File: src/rtl/coherence_bus_ctrl.sv
// Memory-side coherence controller for two cores. Serialises icache and
// dcache requests onto one single-port RAM and runs a two-cycle snoop of
// the other dcache before coherence transactions, forwarding or writing
// back a dirty copy when the snooped cache holds one.
module coherence_bus_ctrl #(
  parameter int CPUS   = 2,
  parameter int WORD_W = 32
) (
  input  logic                   CLK,
  input  logic                   RST,
  input  logic [CPUS-1:0]        iREN,
  input  logic [CPUS*WORD_W-1:0] iaddr,
  output logic [CPUS-1:0]        iwait,
  output logic [CPUS*WORD_W-1:0] iload,
  input  logic [CPUS-1:0]        dREN,
  input  logic [CPUS-1:0]        dWEN,
  input  logic [CPUS*WORD_W-1:0] daddr,
  input  logic [CPUS*WORD_W-1:0] dstore,
  output logic [CPUS-1:0]        dwait,
  output logic [CPUS*WORD_W-1:0] dload,
  input  logic [CPUS-1:0]        cctrans,
  input  logic [CPUS-1:0]        ccwrite,
  output logic [CPUS-1:0]        ccwait,
  output logic [CPUS-1:0]        ccinv,
  output logic [CPUS*WORD_W-1:0] ccsnoopaddr,
  output logic                   ramREN,
  output logic                   ramWEN,
  output logic [WORD_W-1:0]      ramaddr,
  output logic [WORD_W-1:0]      ramstore,
  input  logic [WORD_W-1:0]      ramload,
  input  logic                   ramwait
);

  typedef enum logic [2:0] {
    IDLE,
    SNOOP,
    WB,
    DACCESS,
    IACCESS
  } state_t;

  state_t r_state;
  state_t w_nextState;

  logic r_dptr;
  logic r_iptr;
  logic r_req;
  logic r_reqWrite;
  logic r_snoopCnt;

  logic w_nextDptr;
  logic w_nextIptr;
  logic w_nextReq;
  logic w_nextReqWrite;
  logic w_nextSnoopCnt;

  logic              w_oth;
  logic [CPUS-1:0]   w_dReq;
  logic              w_dGrant;
  logic              w_iGrant;
  logic [WORD_W-1:0] w_daddrReq;
  logic [WORD_W-1:0] w_dstoreReq;
  logic [WORD_W-1:0] w_dstoreOth;
  logic [WORD_W-1:0] w_iaddrReq;

  // The granted core and its partner, plus the words each state reads.
  assign w_oth       = ~r_req;
  assign w_dReq      = dREN | dWEN;
  assign w_dGrant    = w_dReq[r_dptr] ? r_dptr : ~r_dptr;
  assign w_iGrant    = iREN[r_iptr] ? r_iptr : ~r_iptr;
  assign w_daddrReq  = daddr[r_req*WORD_W +: WORD_W];
  assign w_dstoreReq = dstore[r_req*WORD_W +: WORD_W];
  assign w_dstoreOth = dstore[w_oth*WORD_W +: WORD_W];
  assign w_iaddrReq  = iaddr[r_req*WORD_W +: WORD_W];

  // State and arbitration registers; reset abandons any transaction.
  always_ff @(posedge CLK) begin
    if (RST) begin
      r_state    <= IDLE;
      r_dptr     <= 1'b0;
      r_iptr     <= 1'b0;
      r_req      <= 1'b0;
      r_reqWrite <= 1'b0;
      r_snoopCnt <= 1'b0;
    end else begin
      r_state    <= w_nextState;
      r_dptr     <= w_nextDptr;
      r_iptr     <= w_nextIptr;
      r_req      <= w_nextReq;
      r_reqWrite <= w_nextReqWrite;
      r_snoopCnt <= w_nextSnoopCnt;
    end
  end

  // Next-state, grant bookkeeping and all bus/cache outputs.
  always_comb begin
    w_nextState    = r_state;
    w_nextDptr     = r_dptr;
    w_nextIptr     = r_iptr;
    w_nextReq      = r_req;
    w_nextReqWrite = r_reqWrite;
    w_nextSnoopCnt = r_snoopCnt;
    iwait          = '1;
    dwait          = '1;
    iload          = '0;
    dload          = '0;
    ccwait         = '0;
    ccinv          = '0;
    ccsnoopaddr    = '0;
    ramREN         = 1'b0;
    ramWEN         = 1'b0;
    ramaddr        = '0;
    ramstore       = '0;

    case (r_state)
      IDLE: begin
        if (|w_dReq) begin
          w_nextReq      = w_dGrant;
          w_nextReqWrite = dWEN[w_dGrant];
          w_nextDptr     = ~w_dGrant;
          w_nextSnoopCnt = 1'b0;
          w_nextState    = cctrans[w_dGrant] ? SNOOP : DACCESS;
        end else if (|iREN) begin
          w_nextReq   = w_iGrant;
          w_nextState = IACCESS;
        end
      end

      SNOOP: begin
        ccwait[w_oth] = 1'b1;
        ccinv[w_oth]  = ccwrite[r_req];
        ccsnoopaddr[w_oth*WORD_W +: WORD_W] = w_daddrReq;
        if (r_snoopCnt) begin
          w_nextSnoopCnt = 1'b0;
          w_nextState    = (ccwrite[w_oth] && dWEN[w_oth]) ? WB : DACCESS;
        end else begin
          w_nextSnoopCnt = 1'b1;
        end
      end

      WB: begin
        ccwait[w_oth] = 1'b1;
        ccinv[w_oth]  = ccwrite[r_req];
        ccsnoopaddr[w_oth*WORD_W +: WORD_W] = w_daddrReq;
        ramWEN   = 1'b1;
        ramaddr  = w_daddrReq;
        ramstore = w_dstoreOth;
        if (!ramwait) begin
          dwait[w_oth] = 1'b0;
          if (!r_reqWrite) begin
            dwait[r_req] = 1'b0;
            dload[r_req*WORD_W +: WORD_W] = w_dstoreOth;
            w_nextState = IDLE;
          end else begin
            w_nextState = DACCESS;
          end
        end
      end

      DACCESS: begin
        ramREN   = ~r_reqWrite;
        ramWEN   = r_reqWrite;
        ramaddr  = w_daddrReq;
        ramstore = w_dstoreReq;
        if (!ramwait) begin
          dwait[r_req] = 1'b0;
          dload[r_req*WORD_W +: WORD_W] = ramload;
          w_nextState = IDLE;
        end
      end

      IACCESS: begin
        ramREN  = 1'b1;
        ramaddr = w_iaddrReq;
        if (!ramwait) begin
          iwait[r_req] = 1'b0;
          iload[r_req*WORD_W +: WORD_W] = ramload;
          w_nextIptr  = ~r_req;
          w_nextState = IDLE;
        end
      end

      default: w_nextState = IDLE;
    endcase

    if (RST) begin
      iwait       = '1;
      dwait       = '1;
      iload       = '0;
      dload       = '0;
      ccwait      = '0;
      ccinv       = '0;
      ccsnoopaddr = '0;
      ramREN      = 1'b0;
      ramWEN      = 1'b0;
      ramaddr     = '0;
      ramstore    = '0;
    end
  end

endmodule

File: config.mk
export PLATFORM = asap7
export DESIGN_NAME = coherence_bus_ctrl
export DESIGN_NICKNAME = d
export VERILOG_FILES = /design/src/rtl/coherence_bus_ctrl.sv
export SDC_FILE = /design/constraint.sdc
export NUM_CORES = 1
export LEC_CHECK = 0
export ABC_AREA = 0
export CAP_MARGIN = 20
export CORE_AREA = 0.8 0.8 16.3 16.5
export CORNER = BC
export CTS_CLUSTER_SIZE = 16
export DETAILED_ROUTE_END_ITERATION = 10
export DIE_AREA = 0 0 17.1 17.3
export DONT_BUFFER_PORTS = 1
export GPL_TIMING_DRIVEN = 0
export PLACE_DENSITY = 0.55
export SKIP_LAST_GASP = 1
export SYNTH_ARGS = -nofsm -noshare
export SYNTH_HDL_FRONTEND = slang
export SYNTH_SLANG_ARGS = --single-unit
File: constraint.sdc
# times in ps, capacitances in fF
create_clock -name CLK -period 171 [get_ports CLK]
set_clock_uncertainty 10 [all_clocks]
set_input_delay 17.1 -clock CLK [delete_from_list [all_inputs] [get_ports CLK]]
set_output_delay 17.1 -clock CLK [all_outputs]
set_load 5 [all_outputs]
After elaboration in Yosys (flattened, before gate mapping)
Cells that the tools add are included.

word-level totals
  bits in registers = 8
  output and inout port bits = 266
  logic and storage cells = 125

cells by class
  $add $sub $neg = 2
  order comparisons = 7
  equal/unequal tests = 9
  shifts and indexed selects = 9
  muxes and demuxes = 62
  bitwise logic cells = 14
  reductions and logical operators = 16

operator list
  operator                    count
  $mux W64                    8
  $shiftx A64 B7 Y32          4
  $and A64 B64 Y64            3
  $shiftx A32 B34 Y64         3
  $pmux W32 S2                2
  $pmux W64 S2                1
  $shift A32 B34 Y64 const A  2
  $neg A6 Y34                 2
  $mux W32                    2
  $mux W1                     25
  $mux W2                     12
  $mux W3                     5
  $pmux W3 S4                 1
  $lt A1 B2 Y1 const B        5
  $reduce_or A2 Y1            5
  $ne A2 B2 Y1 const B        4
  $reduce_and A2 Y1           4
  $eq A3 B2 Y1 const B        2
  $not A1 Y1                  6
  $pmux W1 S2                 3
  $and A2 B2 Y2               2
  $not A2 Y2                  2
  $pmux W2 S2                 1
  $reduce_and A4 Y1           1
  other kinds (9)             14

Longest topological paths before layout
Gate-level depths: netlist of the first run.

  word-level depth = 11
  gate-level depth with buffers = 6

Least setup slack after synthesis of the first run
No wires, ideal clock.

  kind = register to output
  start = register r_state[2]
  end = output iload[54]
  arrival time = 174.4 ps
  slack = -30.5 ps
  stages on the path, launching flop included = 6
  cell sequence = DFFHQNx1 > INVx1 > AND4x2 > BUFx6f > BUFx3 > AND3x1

on the way
  word-level cells in the longest chain between the ends = 3

ends and longest elaborated chain
  element                   line  RTL
  start: declaration        42    state_t r_state;
  start signal: assignment  86    r_state <= w_nextState;
  $eq A3 B3 Y1              115   case (r_state)
  $mux W64                  115
  $mux W64                  186   if (RST) begin
  end: declaration          14    output logic [CPUS*WORD_W-1:0] iload,

No other way between the ends.

Worst setup path in the final report of the first run
  start = register r_state[2]
  end = output iload[16]

The elaborated chain is that of the path after synthesis.

==> impl_metrics.ini, run 1 <==
[outcome]
status = complete, but fails checks
violations = setup timing

[global_routing]
grt_pass1_vias = 7470
grt_use_total = 0.134
grt-ovfl-total = 0
grt_pass1_wl_mm = 4.93
grt_start_max_net_pins = 12

[floorplanning]
start_util = 0.279
core-area_um2 = 242
fp.dieH_um = 17.3
chipWidth_um = 17.1
std_cell_rows = 58
boundaryPins = 503
die_area_um2 = 296

[logic_synthesis]
netlist_area_um2 = 67.4
ys_types = 29
synthSimpleGateAreaFrac = 0.406
ys_ff_latch = 8
syn_avg_cell_area_um2 = 0.105
synth_nets = 881
seq_area_frac_synth = 0.0346
synth_comb_area_leader = compound AO/OA/AOI/OAI gates
synthCells = 644
yosys_warnings = 1
synth_xor_area_frac = 0.00260
synth-compound-area-share = 0.441
yosys.area_share.adder = 0

[detailed_routing]
wl_mm = 3.63
num_vias = 8251
avgViaCountPerCell = 10.2
drt-initial-drc-count = 378
wl_m3_mm = 1.41
drt-m2-wl_mm = 1.16
drc = 0
ant_nets = 0
route.m4.wl_um = 699
dr.pass1.iters = 5
wl_per_cell_um = 4.47

[worst_setup_path]
slowest_stage = DFFHQNx2
cp_slowest_stage_delay_ps = 44
worst_path_dominant_cell_family = simple AND/OR/NAND/NOR gates
setup.worst_path.end_class = primary output
path_buf_inv = 4
worstPathMaxFanout = 6
crit_chain = BUFx6f, INVx4, AND4x2, AND3x4, BUFx6f, BUFx6f, AND2x4
start_kind = register
crit_type = reg -> out
critPathRequiredTime_ps = 144
critical_path_arrival_ps = 218
cp_common_cell = BUFx6f

[placed_design]
dpl.hpwl_mm = 2.85
dp_slack_ps = -47.0
gp_congestion = 0.657
placed_area_um2 = 80.6
io_buffers = 0
dp.cells = 760

[timing]
fin_crit_sh = 1.44
setup_viol_count_final = 272
rsz0062_at_grt = yes
fmax_mhz = 4070
fin_ws_ps = -74.4
period_needed_ps = 245
maxSlewHeadroom = 0.831
slew_violations = 0
hold_viol_final = 0
tightestPinTransition_ps = 53.9

[final_layout]
insertedDiodeCount = 0
fin_util = 0.398
instances_no_fill = 811
drive_gt1_frac = 0.646
final_nets = 933
syn_to_final_growth_pct = 42.6
fin_area_um2 = 96.1
fillers = 1151

[cts]
tritoncts = done
root_buffer = BUFx4
clock-sinks = 8
cts-htree-levels = 1
numCtsBuffers = 3
cts_buffer_depth = 2
clk_pin_slew_ps = 11
clock_latency_ps = 35

[power_and_ir_drop]
max-vdd-ir-drop_mv = 18.2
cellLeakagePower_nw = 77.1
p_per_area_nw_per_um2 = 38800
p_total_mw = 3.73

[hold_path]
hp-class = in -> reg

[job]
drv_cap = 0
-- synth_stat cells --
cell type	number	area, um^2
AND3x4	1	0.204
NOR3x1	1	0.160
OAI21x1	1	0.117
AND2x2	198	17.3
AO221x1	128	18.7
NOR2x1	6	0.525
BUFx6f	1	0.146
INVx1	14	0.612
BUFx2	69	5.03
AND4x1	4	0.408
DFFHQNx1	8	2.33
AO21x1	7	0.612
AND4x2	1	0.117
BUFx4f	3	0.350
OR3x1	3	0.262
OR5x1	2	0.233
OR2x2	2	0.175
AO32x1	33	3.85
AO22x1	32	4.20
BUFx3	17	1.49
NAND2x1	3	0.262
AND3x1	83	7.26
AND3x2	1	0.102
XOR2x1	1	0.175
INVx2	3	0.175
OA21x2	9	0.919
OA211x2	6	0.700
OR4x1	3	0.306
AOI211x1	4	0.700
-- metrics by stage --
stage | setup TNS (ps) | hold slack, ps
after floorplan | -5618 | 3.72
after global placement | -9796 | 4.46
after detailed placement | -10059 | 4.84
after CTS | -17232 | 2.82
after global routing | -18900 | 3.68
final | -18001 | 2.98
-- state kept, by name, indices dropped and copies added, names as in the netlist --
register	count
r_reqWrite	1
r_iptr	1
r_dptr	1
r_state	3
r_snoopCnt	1
r_req	1
-- what timing repair did --
item                                   CTS  global route
resized for setup                      193            42
setup endpoints to repair              270           272
endpoints found under the hold margin    2             0
setup buffers                           21             9
pin swaps                               38            32
hold buffers                             3             0
cloned                                   8             7
-- cell type report --
| type | instances | area [um^2] | area share |
|---|---|---|---|
| buffer | 89 | 10.2 | 0.107 |
| clock buffer | 4 | 0.379 | 0.00394 |
| inverter | 17 | 0.933 | 0.00971 |
| multi-input combinational | 530 | 73.3 | 0.763 |
| sequential | 8 | 2.36 | 0.0246 |
| tap | 116 | 3.38 | 0.0352 |
| timing repair buffer | 47 | 5.53 | 0.0575 |
-- per-layer routing --
layer	share of wire	global-route usage	vias up
M7	0.00028	0	-
M6	0.0022	0.00315	8
M5	0.094	0.0600	6
M4	0.19	0.0961	368
M3	0.39	0.232	1094
M2	0.32	0.272	4153
M1	-	-	2622
-- final timing paths --
kind / slack (ps) / end / cells past startpoint / startpoint
setup reg to reg: -27 / r_state[1] / 6 / r_state[0]
hold reg to reg: 46 / r_snoopCnt / 2 / r_snoopCnt
setup / recovery: -74 / iload[16] / 7 / r_state[2]
hold / removal: 3 / r_reqWrite / 3 / dREN[1]
-- placed cells by master (no fill, tap or decap), types with 3 or more instances in the layout --
master | synthesis | final
AND2x2 | 198 | 24
AND2x4 | 0 | 174
NOR2x1 | 6 | 5
BUFx4f | 3 | 10
BUFx6f | 1 | 44
AND3x2 | 1 | 24
INVx1 | 14 | 11
AO32x1 | 33 | 33
OA21x2 | 9 | 9
AND4x2 | 1 | 5
BUFx3 | 17 | 33
BUFx4 | 0 | 4
INVx4 | 0 | 3
AO22x2 | 0 | 7
DFFHQNx1 | 8 | 6
AO21x1 | 7 | 6
AO221x1 | 128 | 128
AO22x1 | 32 | 25
AND3x4 | 1 | 45
AOI211x1 | 4 | 4
BUFx12f | 0 | 9
AND3x1 | 83 | 16
BUFx2 | 69 | 40
OA211x2 | 6 | 6
-- kinds of logic after synthesis --
kind of cell | Yosys count
buffers and inverters | 107
and+or+nand+nor | 308
xor gates and xnor gates | 1
AOI/OAI and AO/OA | 220
DFF | 8
-- worst min-delay path, delay by kind of cell --
family / cells / cell delay (ps)
simple gates: 1 / 5
compound gates: 2 / 36
-- report_power, final --
part | internal, mW | leakage [nW] | switching (mW)
Combinational | 1.63 | 75.5 | 1.88
Sequential | 0.117 | 1.37 | 0.0273
Clock | 0.0491 | 0.272 | 0.0273
Total | 1.79 | 77.1 | 1.94
Note: power is estimated with default switching activity, not from simulation.
==> inputs of run 2 (changes only) <==
--- a/config.mk
+++ b/config.mk
@@ -7,15 +7,16 @@
 export LEC_CHECK = 0
 export ABC_AREA = 0
 export CAP_MARGIN = 20
-export CORE_AREA = 0.8 0.8 16.3 16.5
+export CORE_AREA = 0.8 0.8 16.4 16.6
 export CORNER = BC
 export CTS_CLUSTER_SIZE = 16
 export DETAILED_ROUTE_END_ITERATION = 10
-export DIE_AREA = 0 0 17.1 17.3
+export DIE_AREA = 0 0 17.2 17.4
 export DONT_BUFFER_PORTS = 1
 export GPL_TIMING_DRIVEN = 0
-export PLACE_DENSITY = 0.55
+export PLACE_DENSITY = 0.54
 export SKIP_LAST_GASP = 1
 export SYNTH_ARGS = -nofsm -noshare
 export SYNTH_HDL_FRONTEND = slang
 export SYNTH_SLANG_ARGS = --single-unit
+export TNS_END_PERCENT = 1
==> constraint.sdc (replaced) <==
# times in ps, capacitances in fF
create_clock -name CLK -period 220 [get_ports CLK]
set_clock_uncertainty 10 [all_clocks]
set_input_delay 22 -clock CLK [delete_from_list [all_inputs] [get_ports CLK]]
set_output_delay 22 -clock CLK [all_outputs]
set_load 5 [all_outputs]
==> run 2 against run 1 <==
The flow still finishes with violations (setup timing). Design area shrank 19%. Worst setup slack improved by 40 ps. Global-route usage is 0.53 points lower. Critical path depth unchanged.
==> impl_metrics.ini, run 2 (synthesis results as in run 1) <==
[outcome]
status = complete, but fails checks
violations = setup timing

[timing]
maxSlewHeadroom = 0.873
hold_viol_final = 0
setup_viol_count_final = 265
fmax_mhz = 3940
whs_ps = 4.67
tightestPinTransition_ps = 40.6
rsz0062_at_grt = yes
fin_crit_sh = 1.15
fin_ws_ps = -34.1
slew_violations = 0
period_needed_ps = 254

[job]
drv_cap = 0

[final_layout]
top_register = r_state
final_common_cell = AND2x2
final_nets = 903
drive_gt1_frac = 0.598
syn_to_final_growth_pct = 15.8
fin_util = 0.321
largest_register_ffs = 3
fin_area_um2 = 78.1
fillers = 1192
insertedDiodeCount = 0
final_cell_mix = AND2x2, AO221x1, BUFx2

[worst_setup_path]
path_buf_inv = 4
cp_slowest_stage_delay_ps = 47
critical_path_arrival_ps = 222
crit_type = reg -> out
setup.worst_path.end_class = primary output
worstPathMaxFanout = 10
critPathRequiredTime_ps = 188
crit_chain = BUFx3, INVx3, AND3x4, BUFx3, BUFx2, AO221x1, AND3x1
worst_path_dominant_cell_family = buffers and inverters
start_kind = register
cp_common_cell = BUFx3
slowest_stage = DFFHQNx2

[detailed_routing]
drc = 0
wl_per_cell_um = 4.47
num_vias = 7881
dr.pass1.iters = 4
wl_mm = 3.48
avgViaCountPerCell = 10.1
ant_nets = 0
drt-initial-drc-count = 374

[cts]
clk_pin_slew_ps = 10
cts_buffer_depth = 2
numCtsBuffers = 3
root_buffer = BUFx4
tritoncts = done
clock-sinks = 8
cts-htree-levels = 1
clock_latency_ps = 35

[floorplanning]
core-area_um2 = 244
boundaryPins = 503
std_cell_rows = 58
start_util = 0.277
chipWidth_um = 17.2
die_area_um2 = 299
fp.dieH_um = 17.4

[hold_path]
hp-class = in -> reg

[global_routing]
grt_pass1_vias = 7158
grt-ovfl-total = 0
grt_use_total = 0.128
grt_pass1_wl_mm = 4.73
grt_start_max_net_pins = 12

[power_and_ir_drop]
p_total_mw = 2.41
max-vdd-ir-drop_mv = 12.7
cellLeakagePower_nw = 53.4
p_per_area_nw_per_um2 = 30800

[placed_design]
io_buffers = 0
gp_congestion = 0.625
dpl.hpwl_mm = 2.89
placed_area_um2 = 70.8
-- run 2: changes by cell type in the layout (fill, tap and decap cells not counted), moves of 9 or more --
cell     delta
AND3x1      +9
AND3x4     -30
BUFx6f     -33
BUFx2      +11
AND2x4    -139
AND2x2    +139
BUFx12f     -9
AND3x2     +21
-- run 2: worst paths after layout --
| check | from | endpoint | slack [ps] | cells past startpoint |
|---|---|---|---|---|
| max | r_state[0] | ramstore[6] | -34 | 7 |
| min | RST | r_req | 5 | 4 |
| max reg2reg | r_state[2] | r_state[1] | 31 | 5 |
| min reg2reg | r_snoopCnt | r_snoopCnt | 46 | 2 |
-- run 2: stage by stage --
step                      TNS, ps  setup slack, ps  std cells
after detailed placement    -1519            -14.2        760
after CTS                   -7115            -30.5        778
final                       -7022            -34.1        780
after global placement      -1404            -14.3        760
after global routing        -8464            -36.7        780
after floorplan                 0             13.6        644
-- run 2: worst reg2reg max path, delay by kind of cell (launching register included) --
family                 cells  stage delay, ps
and+or+nand+nor            2              48
AOI/OAI and AO/OA          2              42
buffers and inverters      1              31
DFF                        1              56
-- run 2: layout make-up --
cell class	instances	area, um^2	area share
multi-input cells	530	61.9	0.792
repair buffers	16	1.41	0.0181
clock buffers	3	0.306	0.00392
plain buffers	90	7.90	0.101
well taps	116	3.38	0.0433
flip-flops and latches	8	2.36	0.0303
inverters	17	0.831	0.0106
-- run 2: repair_timing --
| action | in CTS | in global routing |
|---|---|---|
| hold buffers | 3 | 0 |
| hold endpoints to repair | 2 | 0 |
| pin swaps | 4 | 1 |
| setup buffers | 11 | 1 |
| setup endpoints to repair | 266 | 266 |
| gates cloned | 1 | 1 |
| gates resized for setup | 140 | 20 |
-- run 2: metal layers --
layer | vias up | wire length (um) | track usage
M1 | 2562 | - | -
M2 | 3805 | 1080 | 0.269
M3 | 1124 | 1290 | 0.210
M4 | 378 | 755 | 0.102
M5 | 6 | 338 | 0.0554
M6 | 6 | 13 | 0.00438
M7 | - | 0 | 0
-- run 2: power breakdown --
part           switching, mW  internal (mW)  total, mW
logic                   1.31          0.930       2.24
clock network         0.0207         0.0325     0.0532
registers             0.0220         0.0912      0.113
total                   1.35           1.05       2.41
==> inputs of run 3 (changes only) <==
--- a/config.mk
+++ b/config.mk
@@ -15,6 +15,7 @@
 export DONT_BUFFER_PORTS = 1
 export GPL_TIMING_DRIVEN = 0
 export PLACE_DENSITY = 0.54
+export SETUP_SLACK_MARGIN = 10.0
 export SKIP_LAST_GASP = 1
 export SYNTH_ARGS = -nofsm -noshare
 export SYNTH_HDL_FRONTEND = slang
==> constraint.sdc (replaced) <==
# times in ps, capacitances in fF
create_clock -name CLK -period 220 [get_ports CLK]
set_clock_uncertainty 10 [all_clocks]
set_input_delay 11 -clock CLK [delete_from_list [all_inputs] [get_ports CLK]]
set_output_delay 11 -clock CLK [all_outputs]
set_load 5 [all_outputs]
==> run 3 against run 2 <==
The flow still finishes with violations (setup timing). First-iteration DRC count rose by 15%. Global-route usage barely moved. Cell count rose by 0.77%. Largest power group unchanged.
==> impl_metrics.ini, run 3 (synthesis results as in run 1) <==
[worst_setup_path]
r2r_cells = 5
start_kind = register
crit_type = reg -> out
reg2reg_slack_ps = 30
reg2reg_to = r_state[1]
worstPathMaxFanout = 10
setup.worst_path.end_class = primary output
critical_path_arrival_ps = 222
critPathRequiredTime_ps = 199
reg2reg_from = r_state[2]

[cts]
root_buffer = BUFx4
cts-htree-levels = 1
cts_buffer_depth = 2
clock_latency_ps = 35
tritoncts = done
numCtsBuffers = 3
clock-sinks = 8
clk_pin_slew_ps = 10

[global_routing]
grt_use_total = 0.128
grt_pass1_wl_mm = 4.74
grt_pass1_vias = 7191
grt_start_max_net_pins = 12
grt-ovfl-total = 0

[floorplanning]
die_area_um2 = 299
fp.dieH_um = 17.4
std_cell_rows = 58
core-area_um2 = 244
chipWidth_um = 17.2
start_util = 0.277
boundaryPins = 503

[timing]
fin_crit_sh = 1.10
setup_viol_count_final = 254
period_needed_ps = 243
fin_setup_tns_ps = -4175
fmax_mhz = 4120
hold_viol_final = 0
fin_ws_ps = -22.8
maxSlewHeadroom = 0.873
slew_violations = 0
rsz0062_at_grt = yes
tightestPinTransition_ps = 40.6
whs_ps = 7.41

[final_layout]
instances_no_fill = 786
drive_gt1_frac = 0.601
final_nets = 909
fin_util = 0.322
top_register = r_state
insertedDiodeCount = 0
largest_register_ffs = 3
syn_to_final_growth_pct = 16.5
final_common_cell = AND2x2
fillers = 1192
final_cell_mix = AND2x2, AO221x1, BUFx2

[hold_path]
hp-class = in -> reg
hold_path_end = r_state[1]
hold_depth = 3
hp-start = iREN[0]

[detailed_routing]
drc = 0
num_vias = 8102
dr.pass1.iters = 4
ant_nets = 0
wl_mm = 3.50
drt-initial-drc-count = 430
avgViaCountPerCell = 10.3
wl_per_cell_um = 4.45

[power_and_ir_drop]
p_total_mw = 2.42
p_per_area_nw_per_um2 = 30800
cellLeakagePower_nw = 53.7
max-vdd-ir-drop_mv = 12.8

[placed_design]
gp_congestion = 0.625
io_buffers = 0
dpl.hpwl_mm = 2.89
dp.cells = 760

[job]
drv_cap = 0

[outcome]
violations = setup timing
status = complete, but fails checks
run 3: cell types whose count changed in the layout (fill, tap and decap cells not counted), sizes merged:
| cell | previous run | this run |
|---|---|---|
| BUF | 109 | 115 |
run 3: metrics by stage:
| step | area, um^2 | worst slack [ps] |
|---|---|---|
| 2_1_floorplan | 67.4 | 24.6 |
| 3_3_place_gp | 70.8 | -3.27 |
| 3_5_place_dp | 70.8 | -3.23 |
| 4_1_cts | 77.8 | -19.5 |
| 5_1_grt | 78.5 | -25.7 |
| 6_report | 78.5 | -22.8 |
run 3: worst max path at each step:
stage | startpoint | endpoint | slack [ps] | cells after the start
finish | r_state[0] | ramstore[6] | -23 | 7
CTS | r_state[2] | iload[34] | -19 | 5
global placement | r_state[2] | dload[10] | -3 | 6
floorplan | r_state[2] | iload[54] | 25 | 5
global route | r_state[0] | ramstore[6] | -26 | 7
detailed placement | r_state[2] | iload[59] | -3 | 5
run 3: layer usage:
layer  wire length, um  vias up  global-route usage
M4                 742      384               0.102
M7                   0        -                   0
M2                1100     3985               0.269
M6                  14        6             0.00438
M1                   -     2574                   -
M5                 335        6              0.0554
M3                1300     1147               0.210
run 3: cell type report:
| type | instances | area (um^2) | area share |
|---|---|---|---|
| inverters | 17 | 0.831 | 0.0106 |
| clock buffers | 3 | 0.306 | 0.00390 |
| plain buffers | 90 | 7.90 | 0.101 |
| repair buffers | 22 | 1.85 | 0.0236 |
| multi-input cells | 530 | 61.9 | 0.788 |
| well taps | 116 | 3.38 | 0.0431 |
| flip-flops and latches | 8 | 2.36 | 0.0301 |
run 3: power breakdown:
group	switching, mW	leakage, nW	internal, mW
registers	0.0218	1.37	0.0912
clock network	0.0207	0.228	0.0325
logic	1.31	52.1	0.937
total	1.36	53.7	1.06
run 3: critical path, stage by stage, from the launching register on:
cell and delay (ps):
DFFHQNx2 47, BUFx3 18, INVx3 6, AND3x4 21, BUFx3 15, BUFx2 21
AO221x1 23, AND3x1 32
run 3: what timing repair did:
item / CTS / global route
setup buffers: 11 / 1
cloned: 1 / 1
gates resized for setup: 140 / 20
hold endpoints to repair: 4 / 0
pin swaps: 4 / 1
hold buffers: 9 / 0
setup endpoints to repair: 266 / 266
